**config.mk**
```make
export PLATFORM = asap7
export DESIGN_NAME = edge_event_arbiter
export DESIGN_NICKNAME = d
export VERILOG_FILES = /design/src/rtl/edge_event_arbiter.sv
export SDC_FILE = /design/constraint.sdc
export NUM_CORES = 1
export LEC_CHECK = 0
export BUFFER_PORTS_ARGS = -buffer_cell BUFx4_ASAP7_75t_R
export CAP_MARGIN = 40
export CORE_MARGIN = 2
export CORE_UTILIZATION = 39
export CORNER = TC
export DETAILED_ROUTE_END_ITERATION = 6
export PLACE_DENSITY = 0.65
export SLEW_MARGIN = 20
export SYNTH_ARGS = -nofsm -noshare
export SYNTH_HDL_FRONTEND = slang
export SYNTH_SLANG_ARGS = --single-unit
export TNS_END_PERCENT = 50
```
**constraint.sdc**
```tcl
# times in ps, capacitances in fF
create_clock -name clk -period 260 [get_ports clk]
set_input_delay 13 -clock clk [delete_from_list [all_inputs] [get_ports clk]]
set_output_delay 13 -clock clk [all_outputs]
set_load 2 [all_outputs]
```
**src/rtl/edge_event_arbiter.sv**
```systemverilog
// rtl/edge_event_arbiter.sv - per-channel edge detector with one-deep pending slots,
// round-robin granted onto a single registered valid/ready event port.
module edge_event_arbiter #(
  parameter int NUM_CH = 4,
  parameter int IDX_W  = 2
) (
  input  logic              clk,
  input  logic              reset,
  input  logic [NUM_CH-1:0] a_i,
  input  logic [NUM_CH-1:0] rise_en_i,
  input  logic [NUM_CH-1:0] fall_en_i,
  input  logic              clr_ovr_i,
  output logic              evt_valid_o,
  input  logic              evt_ready_i,
  output logic [IDX_W-1:0]  evt_ch_o,
  output logic              evt_rise_o,
  output logic [NUM_CH-1:0] overrun_o
);

  typedef enum logic {IDLE, OFFER} state_t;

  state_t             state_q, state_d;
  logic [NUM_CH-1:0]  a_q;
  logic [NUM_CH-1:0]  pend_q, pend_d;
  logic [NUM_CH-1:0]  pend_rise_q, pend_rise_d;
  logic [NUM_CH-1:0]  ovr_q, ovr_d;
  logic [IDX_W-1:0]   rr_ptr_q, rr_ptr_d;
  logic [IDX_W-1:0]   ch_q, ch_d;
  logic               rise_q, rise_d;

  logic [NUM_CH-1:0]  rise, fall, evt;
  logic [NUM_CH-1:0]  load_mask, held, accept;
  logic               load;
  logic               sel_found;
  logic [IDX_W-1:0]   sel_ch;
  logic [IDX_W-1:0]   idx;

  assign rise = a_i & ~a_q & rise_en_i;
  assign fall = ~a_i & a_q & fall_en_i;
  assign evt  = rise | fall;

  // First pending channel strictly after the last granted one, wrapping.
  always_comb begin
    sel_found = 1'b0;
    sel_ch    = '0;
    idx       = '0;
    for (int k = 1; k <= NUM_CH; k++) begin
      idx = IDX_W'((int'(rr_ptr_q) + k) % NUM_CH);
      if (!sel_found && pend_q[idx]) begin
        sel_found = 1'b1;
        sel_ch    = idx;
      end
    end
  end

  always_comb begin
    state_d  = state_q;
    ch_d     = ch_q;
    rise_d   = rise_q;
    rr_ptr_d = rr_ptr_q;
    load     = 1'b0;
    case (state_q)
      IDLE: begin
        if (sel_found) load = 1'b1;
      end
      OFFER: begin
        if (evt_ready_i) begin
          if (sel_found) load = 1'b1;
          else           state_d = IDLE;
        end
      end
    endcase
    if (load) begin
      state_d  = OFFER;
      ch_d     = sel_ch;
      rise_d   = pend_rise_q[sel_ch];
      rr_ptr_d = sel_ch;
    end
  end

  // A slot being loaded this cycle is free again, so a same-cycle event refills it.
  always_comb begin
    load_mask   = load ? (NUM_CH'(1) << sel_ch) : '0;
    held        = pend_q & ~load_mask;
    accept      = evt & ~held;
    pend_d      = held | evt;
    pend_rise_d = (pend_rise_q & ~accept) | (rise & accept);
    ovr_d       = (ovr_q & ~{NUM_CH{clr_ovr_i}}) | (evt & held);
  end

  always_ff @(posedge clk or negedge reset) begin
    if (!reset) begin
      state_q     <= IDLE;
      a_q         <= '0;
      pend_q      <= '0;
      pend_rise_q <= '0;
      ovr_q       <= '0;
      rr_ptr_q    <= IDX_W'(NUM_CH - 1);
      ch_q        <= '0;
      rise_q      <= 1'b0;
    end else begin
      state_q     <= state_d;
      a_q         <= a_i;
      pend_q      <= pend_d;
      pend_rise_q <= pend_rise_d;
      ovr_q       <= ovr_d;
      rr_ptr_q    <= rr_ptr_d;
      ch_q        <= ch_d;
      rise_q      <= rise_d;
    end
  end

  assign evt_valid_o = (state_q == OFFER);
  assign evt_ch_o    = ch_q;
  assign evt_rise_o  = rise_q;
  assign overrun_o   = ovr_q;

endmodule
```
==> metrics.yaml, run 1 <==
cells_and_area:
  layout_commonest_cell: "INVx1"
  final_util_pct: 59.5
  fin_area_um2: 23.9
  synthToLayoutAreaGrowth_pct: 43.3
  final_cell_mix: "INVx1 (26), BUFx4 (23), DFFASRHQNx1 (22), TIEHIx1 (22), BUFx2 (18)"
  drive_gt1_share_pct: 43.5
  final_nets: 210
  layoutNonFillerInstCount: 239
  diodes: 0
yosys:
  yosysTopAreaCell: "DFFASRHQNx1"
  mappedNetlistArea_um2: 16.7
  netlist_instances: 118
  synthTopCellsByArea: "DFFASRHQNx1 (50%), INVx1 (7.3%), AND3x1 (5.2%), OR2x2 (4.7%), OA211x2 (3.5%)"
  synth_top_area_share_pct: 49.9
  ys_seq_area_share_pct: 49.9
  ys_ff_latch: 22
  yosysWarnings: 1
  yosysUniqueCellTypes: 28
  syn_avg_cell_area_um2: 0.142
clock_network:
  cts_made_buffers: 3
  path_clk_slew_ps: 40
  htreeDepth: 1
  insertion_delay_ps: 49
  cts_root_buffer: "BUFx2"
  tritoncts: "built"
  cts_max_path_buffers: 2
  cts.sinks: 22
grt:
  grt_max_degree: 23
  grt_pass1_vias: 1267
  grt_pass1_wl_um: 564
  grtUsageTotal_pct: 3.92
  grt.overflow.total: 0
floorplan:
  rows: 23
  die_area_um2: 111
  die_x_um: 10.5
  core-area_um2: 40.2
  die-height_um: 10.5
  initial_core_util_pct: 41.5
  ios: 24
detailed_routing:
  via_per_inst: 5.49
  drt_iter0_drc: 19
  wl_m2_um: 131
  ant_nets: 0
  routed-via-count: 1312
  drt-pass1-iter-count: 2
  routed_wl_um: 353
  wl_m3_um: 169
  route.detailed.drc: 0
  wl_per_cell_um: 1.48
  dr_wl_m4_um: 33
worst_setup_path:
  crit_fanout: 5
  worstSetupStartpoint: "pend_q[2]"
  r2r_start: "pend_q[2]"
  crit_type: "register to register"
  worst-r2r-cell-count: 6
  crit_path_end_kind: "register"
  required_ps: 298
  cp_data_arrival_time_ps: 297
  start_kind: "register"
  endpoint: "pend_rise_q[3]"
  reg2reg_slack_ps: 1
  r2r-end: "pend_rise_q[3]"
run_status:
  status: "complete, no violations"
sta:
  tns_ps: 0
  tightest_slew_ps: 102
  whs_ps: 3.92
  post-route-period-util_pct: 99.6
  period_needed_ps: 259
  rsz0062_at_grt: "true"
  layout_setup_ws_ps: 1.08
  relSlewSlack_pct: 68.2
  clock_skew_ps: 5.13
  setup_violations: 0
  finalHoldViolations: 0
  max_freq_ghz: 3.86
  finalMaxSlewViolations: 0
hold_path:
  hold_depth: 4
  hold_path_class: "primary input to register"
placement:
  hpwl_um: 280
  dp_slack_ps: -3.81
  routabilityCongestion: 0.496
  placed_area_um2: 21.9
  io_buffers: 23
  dpl.cell_count: 215
pwr:
  total_power_mw: 0.490
  power_density_nw_per_um2: 20500
  power.leakage_nw: 16.8
  vdd_drop_max_uv: 6540
run:
  cap_violations: 0
-- registers in the layout, summed over array words and instances (netlist names) --
name         cells
pend_q           4
evt_rise_o       1
evt_valid_o      1
pend_rise_q      4
evt_ch_o         2
a_q              4
rr_ptr_q         2
overrun_o        4
-- worst max-delay path, cell delays in order, from the launching register on --
cell         delay [ps]
DFFASRHQNx1          83
AND4x2               36
OR2x6                28
OR3x2                43
INVx3                14
AO21x1               19
OA211x2              26
-- what timing repair did --
item | CTS | global route
endpoints found under the setup margin | 6 | 3
endpoints found under the hold margin | 29 | 1
pin swaps | 0 | 3
gates resized for setup | 3 | 1
setup buffers | 2 | 3
hold buffers | 14 | 1
-- synth_stat cells --
cell          n
AOI21x1       4
AND2x2        1
OAI21x1       2
INVx3         1
AND4x2        1
OR2x2         9
AND3x1       10
DFFASRHQNx1  22
OR4x1         1
OR3x2         1
INVx1        28
OA22x2        1
AO22x2        1
TIEHIx1       1
OAI22x1       1
NOR2x1        4
OA211x2       5
OR2x6         1
AO22x1        3
OR3x1         1
AO21x1        6
AO32x1        1
BUFx6f        1
OA21x2        3
AOI22x1       1
AOI221x1      2
NAND2x1       5
NAND2x2       1
-- how the worst min path moves through the flow --
| stage | startpoint | endpoint | slack [ps] |
|---|---|---|---|
| global route | a_i[0] | a_q[0] | 0.3 |
| global placement | reset | evt_ch_o[1] | 25 |
| finish | clr_ovr_i | overrun_o[2] | 4 |
| floorplan | reset | rr_ptr_q[0] | -14 |
| detailed placement | reset | evt_ch_o[1] | 25 |
| CTS | a_i[1] | a_q[1] | 2 |
-- where the power goes --
| part | switching [mW] | internal (mW) | leakage, nW |
|---|---|---|---|
| registers | 0.0284 | 0.134 | 3.82 |
| logic | 0.130 | 0.141 | 12.5 |
| clock network | 0.0309 | 0.0248 | 0.443 |
-- cell type report --
cell class | count | area, µm²
Tie cell | 22 | 0.962
Clock buffer | 4 | 0.394
Multi-Input combinational cell | 65 | 7.00
Inverter | 29 | 1.33
Fill cell | 232 | 16.3
Tap cell | 46 | 1.34
Sequential cell | 22 | 8.34
Timing Repair Buffer | 51 | 4.58
-- kinds of logic after synthesis --
logic type	Yosys count	share of synthesized area, %
other	1	0.262
AOI/OAI and AO/OA	30	21.6
and+or+nand+nor	35	19.5
DFF	22	49.9
buffers and inverters	30	8.64
-- per-layer routing --
| metal | vias up | GRT usage (%) | share of wire [%] |
|---|---|---|---|
| M5 | 0 | 1.83 | 5.4 |
| M3 | 69 | 7.68 | 48 |
| M4 | 18 | 1.92 | 9.3 |
| M2 | 711 | 7.74 | 37 |
| M6 | 0 | 0 | 0 |
| M1 | 514 | - | - |
| M7 | - | 0 | 0 |
(Power assumes the default switching activity.)
==> run 2: changes to the inputs <==
- CORE_ASPECT_RATIO: unset -> 1.1
- RECOVER_POWER: unset -> 50
==> run 2 against run 1 <==
Net effect:
- wire length fell by 5.4%
- global-route usage fell by 0.14 points
- sequential cell count unchanged
- die area is essentially flat
- non-clock buffer count is 5 lower
==> metrics.yaml, run 2 (synthesis results as in run 1) <==
sta:
  finalMaxSlewViolations: 0  # unchanged
  post-route-period-util_pct: 99.2  # was 99.6%
  clock_skew_ps: 3.92  # was 5.13 ps
  period_needed_ps: 258  # was 259 ps
  rsz0062_at_grt: "true"  # unchanged
  max_freq_ghz: 3.88  # was 3.86 GHz
  setup_violations: 0  # unchanged
  finalHoldViolations: 0  # unchanged
  tightest_slew_ps: 99.8  # was 102 ps
  relSlewSlack_pct: 68.8  # was 68.2%
run:
  cap_violations: 0  # unchanged
placement:
  routabilityCongestion: 0.489  # was 0.496
  hpwl_um: 269  # was 280 µm
  dpl.cell_count: 216  # was 215
  placed_area_um2: 21.8  # was 21.9 µm²
  io_buffers: 23  # unchanged
detailed_routing:
  wl_m3_um: 163  # was 169 µm
  top_layer: "M5"  # unchanged
  route.detailed.drc: 0  # unchanged
  routed-via-count: 1256  # was 1312
  drt_iter0_drc: 19  # unchanged
  dr_wl_m4_um: 30  # was 33 µm
  wl_m2_um: 121  # was 131 µm
  via_per_inst: 5.34  # was 5.49
  wl_per_cell_um: 1.42  # was 1.48 µm
  routed_wl_um: 334  # was 353 µm
  drt-pass1-iter-count: 3  # was 2
  ant_nets: 0  # unchanged
floorplan:
  rows: 24  # was 23
  core-area_um2: 39.9  # was 40.2 µm²
  initial_core_util_pct: 41.9  # was 41.5%
  ios: 24  # unchanged
  die_area_um2: 111  # about the same
  die-height_um: 10.9  # was 10.5 µm
  die_x_um: 10.2  # was 10.5 µm
pwr:
  power_density_nw_per_um2: 20000  # was 20500 nW/µm²
  power.leakage_nw: 16.2  # was 16.8 nW
  total_power_mw: 0.472  # was 0.490 mW
  vdd_drop_max_uv: 4350  # was 6540 µV
grt:
  grt_max_degree: 23  # unchanged
  grt_pass1_vias: 1242  # was 1267
  grt_pass1_wl_um: 547  # was 564 µm
  grtUsageTotal_pct: 3.79  # was 3.92%
  grt.overflow.total: 0  # unchanged
worst_setup_path:
  max_stage_delay_ps: 82  # was 83 ps
  path_buf_inv: 1  # unchanged
  crit_type: "register to register"  # unchanged
  start_kind: "register"  # unchanged
  crit_family: "simple AND/OR/NAND/NOR gates"  # unchanged
  cp_cell_sequence: "AND4x2 -> OR2x6 -> OR3x2 -> INVx3 -> AO21x1 -> OA211x2"  # unchanged
  crit_fanout: 5  # unchanged
  crit_path_end_kind: "register"  # unchanged
  required_ps: 295  # was 298 ps
  slowest_stage: "DFFASRHQNx1"  # unchanged
  cp_data_arrival_time_ps: 293  # was 297 ps
clock_network:
  insertion_delay_ps: 47  # was 49 ps
  cts_made_buffers: 3  # unchanged
  tritoncts: "built"  # unchanged
  htreeDepth: 1  # unchanged
  cts_root_buffer: "BUFx2"  # unchanged
  path_clk_slew_ps: 35  # was 40 ps
  cts.sinks: 22  # unchanged
  cts_max_path_buffers: 2  # unchanged
cells_and_area:
  layoutNonFillerInstCount: 235  # was 239
  final_cell_mix: "INVx1 (26), BUFx4 (23), DFFASRHQNx1 (22), TIEHIx1 (22), BUFx2 (16)"  # was INVx1 (26), BUFx4 (23), DFFASRHQNx1 (22), TIEHIx1 (22), BUFx2 (18)
  layout_commonest_cell: "INVx1"  # unchanged
  diodes: 0  # unchanged
  final_nets: 205  # was 210
  drive_gt1_share_pct: 42.8  # was 43.5%
  fin_area_um2: 23.6  # was 23.9 µm²
  synthToLayoutAreaGrowth_pct: 41.2  # was 43.3%
run_status:
  status: "complete, no violations"  # unchanged
hold_path:
  hold_path_class: "primary input to register"  # unchanged
run 2: area by class of cell:
| cell class | instances | area (µm²) |
|---|---|---|
| timing repair buffer | 46 | 4.17 |
| inverter | 29 | 1.33 |
| tap | 48 | 1.40 |
| fill | 214 | 16.3 |
| multi-input combinational | 65 | 7.17 |
| sequential | 22 | 8.34 |
| tie | 22 | 0.962 |
| clock buffer | 3 | 0.219 |
run 2: timing repair:
action | 4_1_cts | 5_1_grt
endpoints found under the hold margin | 27 | 1
hold buffers | 12 | 1
pin swaps | 0 | 7
setup buffers | 1 | 3
gates resized for setup | 2 | 4
cloned | 0 | 0
endpoints found under the setup margin | 9 | 5
run 2: layer usage:
| layer | up-vias | global-route usage (%) |
|---|---|---|
| M1 | 503 | - |
| M2 | 691 | 7.46 |
| M3 | 48 | 7.39 |
| M4 | 14 | 1.87 |
| M5 | 0 | 1.78 |
| M6 | 0 | 0 |
| M7 | - | 0 |
run 2: path summary, 6_finish.rpt:
path / start / endpoint / slack [ps] / cells after the start
max: pend_q[2] / pend_rise_q[3] / 2 / 6
min: a_i[3] / a_q[3] / 4 / 3
max reg2reg: pend_q[2] / pend_rise_q[3] / 2 / 6
min reg2reg: overrun_o[2] / overrun_o[2] / 56 / 1
max in group asynchronous: reset / rr_ptr_q[0] / 196 / 3
min in group asynchronous: reset / evt_rise_o / 11 / 3
run 2: stage by stage:
| stage | worst slack [ps] | hold WS [ps] | utilization [%] | setup TNS (ps) |
|---|---|---|---|---|
| floorplan | 1.67 | -13.7 | - | 0 |
| global placement | 0.354 | 25.4 | 54.8 | 0 |
| detailed placement | -4.74 | 25.5 | 54.8 | -15.1 |
| CTS | 0.211 | 2.06 | 57.9 | 0 |
| global route | -4.53 | 0.150 | 59.1 | -10.9 |
| finish | 2.01 | 3.76 | 59.1 | 0 |
run 2: power breakdown:
group	switching [mW]	internal (mW)
combinational	0.130	0.137
clock	0.0283	0.0121
sequential	0.0304	0.134
run 2: worst reg2reg max path, delay by kind of cell, from the launching register on:
| kind | cells | stage delay, ps |
|---|---|---|
| AO/OA/AOI/OAI | 2 | 44 |
| buffers and inverters | 1 | 13 |
| AND/OR/NAND/NOR | 3 | 106 |
| flip-flops | 1 | 82 |
